--- src/rtl/cache_status_pkg.sv ---
// cache_status_pkg: shared FSM state type and default geometry for cache_status_array.
package cache_status_pkg;
   typedef enum logic [1:0] {IDLE, SWEEP, DONE} state_t;
   localparam int CS_WAYS = 4;
   localparam int CS_SETS = 16;
endpackage

--- src/rtl/way_bit_mux.sv ---
// way_bit_mux: selects one way's bit out of a WAYS-wide status vector.
module way_bit_mux #(
   parameter int WAYS = 4,
   localparam int WAY_W = $clog2(WAYS)
) (
   input  logic [WAYS-1:0]  vec,
   input  logic [WAY_W-1:0] sel,
   output logic             y
);
   assign y = vec[sel];
endmodule

--- src/rtl/cache_status_array.sv ---
// cache_status_array: per-set valid/dirty status store with registered reads and an invalidate-all sweep.
// Dirty array is built only when CACHE_STATUS_DIRTY_EN is defined; otherwise dirty outputs read 0.
module cache_status_array
   import cache_status_pkg::*;
#(
   parameter int WAYS = CS_WAYS,
   parameter int SETS = CS_SETS,
   localparam int WAY_W = $clog2(WAYS),
   localparam int IDX_W = $clog2(SETS)
) (
   input  logic             clk,
   input  logic             rst_n,
   input  logic             rd_en,
   input  logic [IDX_W-1:0] rd_set,
   input  logic [WAY_W-1:0] rd_way,
   output logic             rd_resp,
   output logic [WAYS-1:0]  rd_valid_vec,
   output logic [WAYS-1:0]  rd_dirty_vec,
   output logic             rd_valid_bit,
   output logic             rd_dirty_bit,
   input  logic             wr_en,
   input  logic [IDX_W-1:0] wr_set,
   input  logic [WAY_W-1:0] wr_way,
   input  logic             wr_valid,
   input  logic             wr_dirty,
   input  logic             inv_req,
   output logic             inv_busy,
   output logic             inv_done
);
   state_t           state;
   logic [IDX_W-1:0] cnt;
   logic [WAY_W-1:0] rd_way_q;
   logic [WAYS-1:0]  valid [SETS];
   logic [WAYS-1:0]  valid_nxt;
   logic             wr_ok, wr_hit, clr_hit;
   assign wr_ok   = wr_en && state == IDLE;
   assign wr_hit  = wr_ok && wr_set == rd_set;
   assign clr_hit = state == SWEEP && cnt == rd_set;
   // Read sees this cycle's write or sweep clear (write-first)
   always_comb begin
      valid_nxt = valid[rd_set];
      if (wr_hit) valid_nxt[wr_way] = wr_valid;
      if (clr_hit) valid_nxt = '0;
   end
   always_ff @(posedge clk)
      if (!rst_n)
         for (int s = 0; s < SETS; s++) valid[s] <= '0;
      else begin
         if (state == SWEEP) valid[cnt] <= '0;
         if (wr_ok) valid[wr_set][wr_way] <= wr_valid;
      end
   always_ff @(posedge clk)
      if (!rst_n) begin
         rd_resp      <= 1'b0;
         rd_valid_vec <= '0;
         rd_way_q     <= '0;
      end else begin
         rd_resp <= rd_en;
         if (rd_en) begin
            rd_valid_vec <= valid_nxt;
            rd_way_q     <= rd_way;
         end
      end
   way_bit_mux #(.WAYS(WAYS)) u_valid_mux (.vec(rd_valid_vec), .sel(rd_way_q), .y(rd_valid_bit));
`ifdef CACHE_STATUS_DIRTY_EN
   logic [WAYS-1:0] dirty [SETS];
   logic [WAYS-1:0] dirty_nxt;
   always_comb begin
      dirty_nxt = dirty[rd_set];
      if (wr_hit) dirty_nxt[wr_way] = wr_dirty;
      if (clr_hit) dirty_nxt = '0;
   end
   always_ff @(posedge clk)
      if (!rst_n) begin
         for (int s = 0; s < SETS; s++) dirty[s] <= '0;
         rd_dirty_vec <= '0;
      end else begin
         if (state == SWEEP) dirty[cnt] <= '0;
         if (wr_ok) dirty[wr_set][wr_way] <= wr_dirty;
         if (rd_en) rd_dirty_vec <= dirty_nxt;
      end
   way_bit_mux #(.WAYS(WAYS)) u_dirty_mux (.vec(rd_dirty_vec), .sel(rd_way_q), .y(rd_dirty_bit));
`else
   logic unused_dirty;
   assign unused_dirty = wr_dirty;
   assign rd_dirty_vec = '0;
   assign rd_dirty_bit = 1'b0;
`endif
   // Counter holds at the last set; the terminal compare ends the sweep
   always_ff @(posedge clk)
      if (!rst_n) begin
         state    <= IDLE;
         cnt      <= '0;
         inv_busy <= 1'b0;
         inv_done <= 1'b0;
      end else
         case (state)
            IDLE:
               if (inv_req) begin
                  state    <= SWEEP;
                  cnt      <= '0;
                  inv_busy <= 1'b1;
               end
            SWEEP:
               if (cnt == IDX_W'(SETS - 1)) begin
                  state    <= DONE;
                  inv_done <= 1'b1;
               end else
                  cnt <= cnt + 1'b1;
            DONE: begin
               state    <= IDLE;
               inv_busy <= 1'b0;
               inv_done <= 1'b0;
            end
            default: state <= IDLE;
         endcase
endmodule

--- config.mk ---
export PLATFORM = ihp-sg13g2
export DESIGN_NAME = cache_status_array
export DESIGN_NICKNAME = d
export VERILOG_FILES = /design/src/rtl/cache_status_pkg.sv /design/src/rtl/way_bit_mux.sv /design/src/rtl/cache_status_array.sv
export SDC_FILE = /design/constraint.sdc
export NUM_CORES = 1
export LEC_CHECK = 0
export BUFFER_PORTS_ARGS = -buffer_cell sg13g2_buf_2
export CORE_MARGIN = 30
export CORE_UTILIZATION = 50
export CTS_CLUSTER_DIAMETER = 150
export DETAILED_ROUTE_END_ITERATION = 8
export PLACE_DENSITY = 0.69
export SETUP_SLACK_MARGIN = 0.05
export SYNTH_ARGS = -nofsm -noshare
export SYNTH_HDL_FRONTEND = slang
export SYNTH_SLANG_ARGS = --single-unit
--- constraint.sdc ---
create_clock -name clk -period 1.85 [get_ports clk]
set_input_delay 0.2775 -clock clk [delete_from_list [all_inputs] [get_ports clk]]
set_output_delay 0.2775 -clock clk [all_outputs]
set_load 0.005 [all_outputs]
; Yosys cells after proc, flatten, opt, wreduce, memory -nomap -nowiden
; Memories as Yosys holds them, arrays and structs flattened.
; Index checks and enable logic that the tools add are counted.
[op_classes]
order_cmp = 3
add_sub_neg = 1
mux = 30
eq_ne = 8
reduce_logical = 14
[ops]
columns = cell, count
row1 = 4-bit 2-to-1 mux, 10
row2 = 1-bit 2-to-1 mux, 11
row3 = 4-bit equality test, 2
row4 = 4-bit one-hot mux with 2 select lines, 1
row5 = 4-bit OR reduction, 2
row6 = 2-bit by 3-bit less-than comparator with 1-bit output (second input constant), 2
row7 = 2-bit AND reduction, 3
row8 = 2-bit nonzero test, 3
row9 = 4-bit by 1-bit adder with 4-bit output (second input constant), 1
row10 = 4-bit bitwise mux, 1
row11 = 4-bit equality test (second input constant), 1
row12 = 1-bit logical AND, 4
row13 = 2-bit 2-to-1 mux, 2
row14 = 2-bit != test (second input constant), 2
row15 = 1-bit one-hot mux with 2 select lines, 2
row16 = 2-bit one-hot mux with 2 select lines, 1
row17 = 3-bit AND reduction, 1
row18 = 1-bit binary-select mux with 2-bit select, 1
row19 = 1-bit demux with 2-bit select, 1
row20 = 2-bit by 1-bit equality test with 1-bit output (second input constant), 1
row21 = 2-bit equality test (second input constant), 1
row22 = 2-bit by 1-bit greater-or-equal comparator with 1-bit output (second input constant), 1
row23 = 2-bit logical NOT, 1
row24 = 2-bit by 1-bit != test with 1-bit output (second input constant), 1
[totals]
ram_bits = 64
mem_count = 1
out_inout_bits = 13
register_bits = 15
[memory_table]
columns = name, depth, word_bits, read_ports, rd_clocked_by_memory_dff, wr, line_no
row1 = valid, 16, 4, 1, 0, 16, cache_status_array.sv:33  ; logic [WAYS-1:0] valid [SETS];

; Logic depth before layout (Yosys ltp)
; Gate-level depths: netlist of run 1.
[depth]
depth_word = 7
ltp_mapped = 8
ltp_nobuf = 5

; Modules after synthesis
; From an unflattened synthesis of run 1, not the netlist that was laid out.
[unflattened]
cells_unflattened = 524
hier_area_um2 = 9510.7
[modules_own_cells]
columns = mod, area_per_inst_um2, instances, cells_per_inst
row1 = cache_status_array, 9472.6, 1, 523
row2 = way_bit_mux, 38.1, 1, 1

; Least setup slack after synthesis of run 1
; OpenSTA, ideal clock, no wires.
[synth_timing]
kind = input-to-reg
from = in rst_n
to = mem valid[7][0]
setup_slack_ps = 718
required_ps = 1728
stages = 7
path_buffers = 3
arrival_ps = 1010
setup_ps = 122
cell_sequence = buf_1 -> nand3_1 -> buf_4 -> buf_16 -> mux2_2 -> nand2_1 -> mux2_1
[synth_lines]
columns = item, line_no
row1 = from (decl), cache_status_array.sv:12  ; input logic rst_n,
row2 = to (decl), cache_status_array.sv:33

==> metrics.csv, run 1 <==
stage,metric,value,unit
sta,hold_viol_final,0,
critical_path,critPathLaunchType,register,
pwr,power.density,366.3,nW/um^2
clock_network,clk_latency,0.34,ns
routing,viasPerCell,5.768,
sta,worst_pin_slew,0.4842,ns
pwr,p_leak,0.5276,uW
yosys,synthCells,512,
outcome,violations,fanout limit,
clock_network,cts-buffers-inserted,17,
clock_network,cts_setup_buffers,0,
clock_network,clkTransAtPathRegs,0.04,ns
critical_path,r2r_end,valid[0][2],
clock_network,htree_levels,4,
floorplan,nWellTaps,0,
sta,period_minus_slack,1.523,ns
place,dp.cells,621,
layout,final_cell_mix,"dfrbpq_1 (79), tiehi (79), nand2_1 (77), mux2_1 (76), and2_1 (67)",
layout,drive_above_1_share,0.1095,
clock_network,cts_tree,done,
critical_path,path_class,reg2reg,
place,place_area,9763,um^2
sta,fmax,656.7,MHz
critical_path,rr_worst_depth,7,
min_path,hold_class,in2reg,
critical_path,ff2ff_setup_slack,0.33,ns
floorplan,die_w,195.6,um
critical_path,crit_path_start,state[0],
yosys,synth_seq_area_share,0.4208,
layout,fill_cells,1005,
floorplan,io_pins,32,
floorplan,core,17910,um^2
yosys,synth_area_per_cell,17.96,um^2
yosys,ys_warn_count,1,
clock_network,ctsResizeCount,0,
outcome,status,"complete, but fails checks",
routing,drt_first_pass_iters,4,
yosys,yosysTopAreaCellShare,0.4208,
critical_path,endpoint_kind,register,
sta,finalCritPeriodShare,0.8232,
yosys,syn_area,9197,um^2
clock_network,clock-sinks,79,
yosys,yosys.area.top_type,dfrbpq_1,
global_route,overflow,0,
sta,finalSetupTns,0,ns
layout,insertedDiodeCount,0,
routing,drc,0,
routing,drtIter0Drc,261,
place,io_buffers,25,
clock_network,clock_path_buffers,2,
sta,drv_fanout,1,
clock_network,cts_root_buf,buf_4,
place,dp_hpwl,12870,um
yosys,ys.flop_type,dfrbpq_1,
pwr,ir_worst_vdd,4.454,mV
global_route,grt_pass1_vias,3826,
global_route,grt_max_degree,17,
sta,rsz0062_at_grt,false,
global_route,grt_pass1_wl,25520,um
layout,syn2layout_area_growth,10.47,%
sta,slew_viol_final,0,
layout,stdcell_area,10160,um^2
global_route,antenna_found_initial,0,
clock_network,cts_hold_buf,0,
min_path,worstHoldEndpoint,rd_way_q[1],
critical_path,worstPathRequired,2.07,ns
routing,vias,3686,
critical_path,r2r-start,state[0],
floorplan,dieArea,38270,um^2
critical_path,worstPathMaxFanout,8,
pwr,finalPower,3722,uW
layout,fin_cells,639,
global_route,grt_use_total,0.05787,
layout,fin_nets,659,
sta,skew,0.008875,ns
floorplan,initial_core_util,0.5136,
routing,drtAntennaViolNets,0,
place,gp_congestion,0.4651,
sta,report.final.setup_viol,0,
flow_run,maxCapViolations,0,
floorplan,dieHeight,195.6,um
routing,routed_wl,16660,um
yosys,ys_seq_elements,79,
yosys,synth_cell_types,36,
critical_path,arrival,1.74,ns
routing,wire_per_inst,26.07,um
min_path,whs_path_depth,3,
min_path,worstHoldStart,rd_way[1],
floorplan,rows,35,
yosys,synthTopCellsByArea,"dfrbpq_1 (42%), mux2_1 (15%), and2_1 (6.6%)",
sta,slew_headroom,0.8069,
## registers in the layout, summed over array words and instances, names as in the netlist
register,flops
state,2
inv_busy,1
inv_done,1
cnt,4
rd_valid_vec,4
rd_way_q,2
rd_resp,1
valid,64
## synth_stat cells, types with 5 or more instances
master,n
a21o_1,5
a21oi_1,10
and2_1,67
buf_1,14
buf_2,7
buf_4,9
buf_8,14
dfrbpq_1,79
inv_1,10
mux2_1,76
mux2_2,10
mux4_1,15
nand2_1,77
nand2b_1,13
nand3_1,9
nor2_1,28
nor2b_1,7
nor3_1,17
nor4_1,8
o21ai_1,5
xor2_1,5
## stage by stage
step	hold slack, ns	setup slack, ns	utilization
2_1_floorplan	0.2893	0.7179	-
3_3_place_gp	0.2963	0.2765	0.5452
3_5_place_dp	0.2970	0.2841	0.5452
4_1_cts	0.1023	0.3428	0.5674
5_1_grt	0.1086	0.1872	0.5674
6_report	0.1182	0.3271	0.5674
## worst max-delay path by stage
stage / to / slack [ns] / depth (start not counted)
after floorplan: valid[7][0] / 0.72 / 7
after global placement: valid[7][0] / 0.28 / 6
after detailed placement: rd_valid_vec[2] / 0.28 / 7
after CTS: valid[0][2] / 0.34 / 7
after global routing: valid[5][2] / 0.19 / 7
final: valid[0][2] / 0.33 / 7
## power by group
group	internal (uW)	switching, uW
clock network	653	458
registers	2330	6.65
logic	115	162
total	3100	627
## layout make-up
type	instances	area [um^2]	share of cell area
Clock inverter	1	5.443	0.0005357
Tie cell	84	609.6	0.06000
Sequential cell	79	3870	0.3809
Clock buffer	17	391.9	0.03857
Multi-Input combinational cell	375	4580	0.4507
Inverter	11	61.69	0.006071
Timing Repair Buffer	72	642.3	0.06321
## worst max-delay path, cell delays in order (launching register included)
cell      delay [ns]
dfrbpq_1        0.19
buf_1           0.16
inv_1           0.14
o21ai_1         0.06
nor2b_1         0.37
buf_1           0.25
nand2_1         0.10
mux2_1          0.14
## per-layer routing
| metal | GRT usage | vias up | share of wire | routed length [um] |
|---|---|---|---|---|
| Metal1 | - | 1970 | - | - |
| Metal5 | 0 | - | 0 | 0 |
| Metal2 | 0.1503 | 1672 | 0.57 | 9423 |
| Metal4 | 0.0005693 | 0 | 0.015 | 246 |
| Metal3 | 0.08754 | 44 | 0.42 | 6990 |
## cells by family (layout without fill, tap and decap cells)
logic type | Yosys count | count (layout) | share of synthesized area
simple gates | 240 | 240 | 0.2215
mux | 101 | 101 | 0.2338
flops | 79 | 79 | 0.4208
buf+inv | 56 | 101 | 0.07970
compound gates | 26 | 26 | 0.02997
xor+xnor | 8 | 8 | 0.01263
other cells | 2 | 84 | 0.001578
No activity file was read; power rests on OpenSTA's default activity.
==> inputs of run 2 (changes only) <==
==> constraint.sdc (replaced) <==
create_clock -name clk -period 1.6 [get_ports clk]
set_input_delay 0.24 -clock clk [delete_from_list [all_inputs] [get_ports clk]]
set_output_delay 0.24 -clock clk [all_outputs]
set_load 0.005 [all_outputs]
==> run 2 against run 1 <==
- largest power group unchanged
- hold slack got worse by 0.033 ns
- power increased by 15%
- non-clock buffer count decreased by 1
- clock skew decreased by 0.0051 ns
- core utilization unchanged
- the flow still finishes with violations (fanout limit)
- highest routed layer is now Metal5
- critical path type unchanged
- first-iteration DRC count decreased by 28%
==> metrics.csv, run 2 (synthesis results as in run 1) <==
stage,metric,value,unit
layout,syn2layout_area_growth,10.47,%
layout,stdcell_area,10160,um^2
sta,hold_ws,0.08479,ns
global_route,grt_pass1_vias,3919,
sta,slew_headroom,0.8306,
layout,insertedDiodeCount,0,
routing,vias,3673,
routing,wire_per_inst,25.34,um
sta,fmax,715.3,MHz
floorplan,io_pins,32,
routing,drtIter0Drc,188,
place,place_area,9763,um^2
clock_network,cts_setup_buffers,0,
sta,skew,0.003797,ns
floorplan,nWellTaps,0,
place,dp_hpwl,12650,um
global_route,overflow,0,
pwr,finalPower,4279,uW
place,io_buffers,25,
sta,rsz0062_at_grt,false,
critical_path,critPathLaunchType,register,
routing,drtAntennaViolNets,0,
floorplan,rows,35,
global_route,grt_pass1_wl,25740,um
place,preCtsSetupSlack,0.1541,ns
clock_network,cts_root_buf,buf_4,
outcome,status,"complete, but fails checks",
layout,top_regs,"valid (64), cnt (4), rd_valid_vec (4)",
layout,fin_nets,658,
floorplan,dieHeight,195.6,um
routing,routed_wl,16170,um
layout,fill_cells,980,
clock_network,cts_hold_buf,0,
clock_network,clock_path_buffers,2,
sta,slew_viol_final,0,
global_route,grt_max_degree,17,
sta,report.final.setup_viol,0,
floorplan,die_w,195.6,um
clock_network,clock-sinks,79,
routing,drc,0,
critical_path,endpoint_kind,register,
critical_path,worstPathRequired,1.81,ns
pwr,ir_worst_vdd,6.228,mV
pwr,power.density,421.1,nW/um^2
routing,viasPerCell,5.757,
clock_network,htree_levels,4,
layout,top_register,valid,
routing,drt_first_pass_iters,4,
floorplan,dieArea,38270,um^2
layout,drive_above_1_share,0.1113,
layout,multiInputGateArea,4580,um^2
pwr,p_leak,0.5346,uW
critical_path,arrival,1.61,ns
outcome,violations,fanout limit,
layout,regArea,3870,um^2
sta,finalCritPeriodShare,0.8737,
critical_path,worstPathMaxFanout,7,
clock_network,clkTransAtPathRegs,0.03,ns
floorplan,initial_core_util,0.5136,
flow_run,maxCapViolations,0,
sta,period_minus_slack,1.398,ns
sta,finalSetupTns,0,ns
clock_network,clk_latency,0.33,ns
sta,worst_pin_slew,0.4248,ns
sta,hold_viol_final,0,
clock_network,ctsResizeCount,0,
global_route,grt_use_total,0.05767,
floorplan,core,17910,um^2
min_path,hold_class,in2reg,
sta,fin_ws,0.2021,ns
global_route,antenna_found_initial,0,
sta,drv_fanout,1,
critical_path,path_class,reg2reg,
clock_network,cts_tree,done,
layout,final_cell_mix,"dfrbpq_1 (79), tiehi (79), nand2_1 (77), mux2_1 (76), and2_1 (67)",
layout,largest_reg_flops,64,
clock_network,cts-buffers-inserted,17,
place,gp_congestion,0.4738,
run 2: area by class of cell:
class / count / area share
repair buffers: 71 / 0.06321
clock buffers: 17 / 0.03857
multi-input cells: 375 / 0.4507
flip-flops and latches: 79 / 0.3809
inverters: 11 / 0.006071
clock inverters: 1 / 0.0005357
tie cells: 84 / 0.06000
run 2: worst max-delay path, cell delays in order, from the launching register on:
cell and delay (ns):
dfrbpq_1 0.26, nor2_2 0.06, nand3_1 0.07, buf_1 0.16
buf_1 0.22, mux2_2 0.26, nand2_1 0.07, mux2_1 0.17
run 2: layer usage:
layer | up-vias | global-route usage | wire (um)
Metal5 | - | 0 | 19
Metal4 | 2 | 0.0006832 | 315
Metal3 | 53 | 0.08968 | 6872
Metal2 | 1651 | 0.1465 | 8962
Metal1 | 1967 | - | -
run 2: power by group:
group / internal [uW] / switching, uW
combinational: 135 / 181
sequential: 2690 / 9.57
clock: 754 / 508
total: 3580 / 699
run 2: final timing paths:
kind | from | end | slack, ns | depth (start not counted)
max | state[1] | valid[5][0] | 0.20 | 7
max reg2reg | state[1] | valid[5][0] | 0.20 | 7
min | rd_way[0] | rd_way_q[0] | 0.08 | 3
min reg2reg | inv_busy | inv_busy | 0.31 | 2
run 2: per-stage QoR:
step,util,cells
floorplan,-,594
global placement,0.5452,620
detailed placement,0.5452,620
CTS,0.5674,638
global route,0.5674,638
finish,0.5674,638
==> inputs of run 3 (changes only) <==
--- a/config.mk
+++ b/config.mk
@@ -6,11 +6,13 @@
 export NUM_CORES = 1
 export LEC_CHECK = 0
 export BUFFER_PORTS_ARGS = -buffer_cell sg13g2_buf_2
+export CELL_PAD_IN_SITES_DETAIL_PLACEMENT = 1
+export CELL_PAD_IN_SITES_GLOBAL_PLACEMENT = 1
 export CORE_MARGIN = 30
-export CORE_UTILIZATION = 50
+export CORE_UTILIZATION = 51
 export CTS_CLUSTER_DIAMETER = 150
 export DETAILED_ROUTE_END_ITERATION = 8
-export PLACE_DENSITY = 0.69
+export PLACE_DENSITY_LB_ADDON = 0.1
 export SETUP_SLACK_MARGIN = 0.05
 export SYNTH_ARGS = -nofsm -noshare
 export SYNTH_HDL_FRONTEND = slang
==> run 3 against run 2 <==
- the flow still finishes with violations (fanout limit)
- critical path depth stayed put
- maximum frequency is 3.7% lower
- die area is 1.4% lower
- register-to-register slack worse by 0.05 ns
- count of clock-buffer cells in the layout stayed put
- global-route usage is 1.1 points higher
- sequential share of layout area is 0.13 points lower
- highest routed layer is now Metal4
==> metrics.csv, run 3 (synthesis results as in run 1) <==
stage,metric,value,unit
critical_path,cpPeakStageDelay,0.24,ns
critical_path,worstPathRequired,1.82,ns
layout,insertedDiodeCount,0,
clock_network,cts_root_buf,buf_4,
sta,slew_headroom,0.8786,
critical_path,crit_slowest_cell,mux2_1,
floorplan,dieArea,37750,um^2
routing,viasPerCell,5.921,
pwr,power.density,426.1,nW/um^2
place,gp_congestion,0.4797,
sta,fmax,688.7,MHz
clock_network,ctsResizeCount,0,
clock_network,cts-buffers-inserted,17,
sta,report.final.setup_viol,0,
layout,final_cell_mix,"dfrbpq_1 (79), tiehi (79), nand2_1 (77), mux2_1 (76), and2_1 (67)",
sta,hold_viol_final,0,
critical_path,crit_path_start,state[0],
clock_network,clock-sinks,79,
sta,slew_viol_final,0,
clock_network,htree_levels,4,
sta,drv_fanout,1,
layout,top_regs,"valid (64), cnt (4), rd_valid_vec (4)",
critical_path,cpLargestDelayFamily,multiplexers,
routing,wire_per_inst,28.83,um
clock_network,cts_setup_buffers,0,
critical_path,endpoint_kind,register,
routing,wl_metal4,237,um
clock_network,clkTransAtPathRegs,0.04,ns
layout,fin_cells,644,
pwr,ir_worst_vdd,4.615,mV
floorplan,rows,35,
clock_network,clk_latency,0.34,ns
floorplan,core,17720,um^2
layout,top_register,valid,
pwr,p_leak,0.4558,uW
clock_network,cts_hold_buf,0,
routing,drt_first_pass_iters,4,
sta,skew,0.01002,ns
routing,drtAntennaViolNets,0,
layout,fin_nets,664,
global_route,grt_pass1_vias,4166,
min_path,hold_class,in2reg,
clock_network,cts_tree,done,
sta,finalSetupTns,0,ns
critical_path,critPathLaunchType,register,
flow_run,maxCapViolations,0,
layout,stdcell_area,10200,um^2
place,io_buffers,25,
place,dp_hpwl,14410,um
critical_path,cp_cell_sequence,"nor2_2, nand3_1, buf_1, buf_1, mux2_1, nand2_1, mux2_1",
routing,wl_metal3,7822,um
floorplan,io_pins,32,
routing,routed.top_layer,Metal4,
routing,vias,3813,
routing,drc,0,
pwr,finalPower,4344,uW
global_route,antenna_found_initial,0,
floorplan,nWellTaps,0,
routing,routed_wl,18570,um
layout,drive_above_1_share,0.1071,
place,place_area,9794,um^2
routing,wirelength_metal2,10510,um
sta,period_minus_slack,1.452,ns
critical_path,worstPathMaxFanout,7,
global_route,grt_max_degree,17,
outcome,status,"complete, but fails checks",
layout,largest_reg_flops,64,
sta,rsz0062_at_grt,false,
min_path,worstHoldStart,rd_way[0],
clock_network,clock_path_buffers,2,
layout,fill_cells,1167,
place,dp.cells,626,
global_route,grt_pass1_wl,28940,um
layout,syn2layout_area_growth,10.85,%
floorplan,dieHeight,194.3,um
global_route,grt_use_total,0.06901,
critical_path,arrival,1.67,ns
critical_path,critPathBufInv,2,
sta,worst_pin_slew,0.3044,ns
outcome,violations,fanout limit,
routing,drtIter0Drc,163,
floorplan,die_w,194.3,um
floorplan,initial_core_util,0.5191,
critical_path,path_class,reg2reg,
critical_path,r2r-start,state[0],
sta,finalCritPeriodShare,0.9075,
global_route,overflow,0,
[run 3: cell count changes in the layout (fill, tap and decap cells not counted), sizes merged]
| cell | change |
|---|---|
| buf | +6 |
[run 3: worst paths after layout]
path,endpoint,slack (ns),cells past startpoint
worst min register to register,rd_way_q[0],0.32,2
worst max-delay path,valid[9][0],0.15,7
worst min-delay path,rd_way_q[0],0.08,3
worst max register to register,valid[9][0],0.15,7
[run 3: stage by stage]
step	hold slack, ns	utilization	setup slack, ns
finish	0.07825	0.5754	0.1480
global route	0.07479	0.5754	0.07117
CTS	0.06009	0.5752	0.1598
detailed placement	0.3027	0.5528	0.1510
global placement	0.2984	0.5528	0.1634
floorplan	0.2893	-	0.5054
[run 3: where the power goes]
| part | internal, uW | total [uW] | switching [uW] |
|---|---|---|---|
| combinational | 136 | 330 | 194 |
| clock | 756 | 1320 | 559 |
| sequential | 2690 | 2700 | 8.81 |
| total | 3580 | 4340 | 762 |
[run 3: worst min-delay path, stage by stage]
cell,delay [ns]
buf_2,0.06
nand2_1,0.03
a21oi_1,0.05
[run 3: routing by layer]
| layer | track usage | up-vias |
|---|---|---|
| Metal5 | 0 | - |
| Metal4 | 0.0007205 | 0 |
| Metal3 | 0.1047 | 42 |
| Metal2 | 0.1791 | 1788 |
| Metal1 | - | 1983 |
[run 3: layout make-up]
class / instances / area [um^2] / share of cell area
Timing Repair Buffer: 77 / 673.1 / 0.06603
Clock buffer: 17 / 391.9 / 0.03844
Inverter: 11 / 61.69 / 0.006051
Clock inverter: 1 / 5.443 / 0.0005339
Multi-Input combinational cell: 375 / 4583 / 0.4495
Tie cell: 84 / 609.6 / 0.05980
Sequential cell: 79 / 3870 / 0.3796
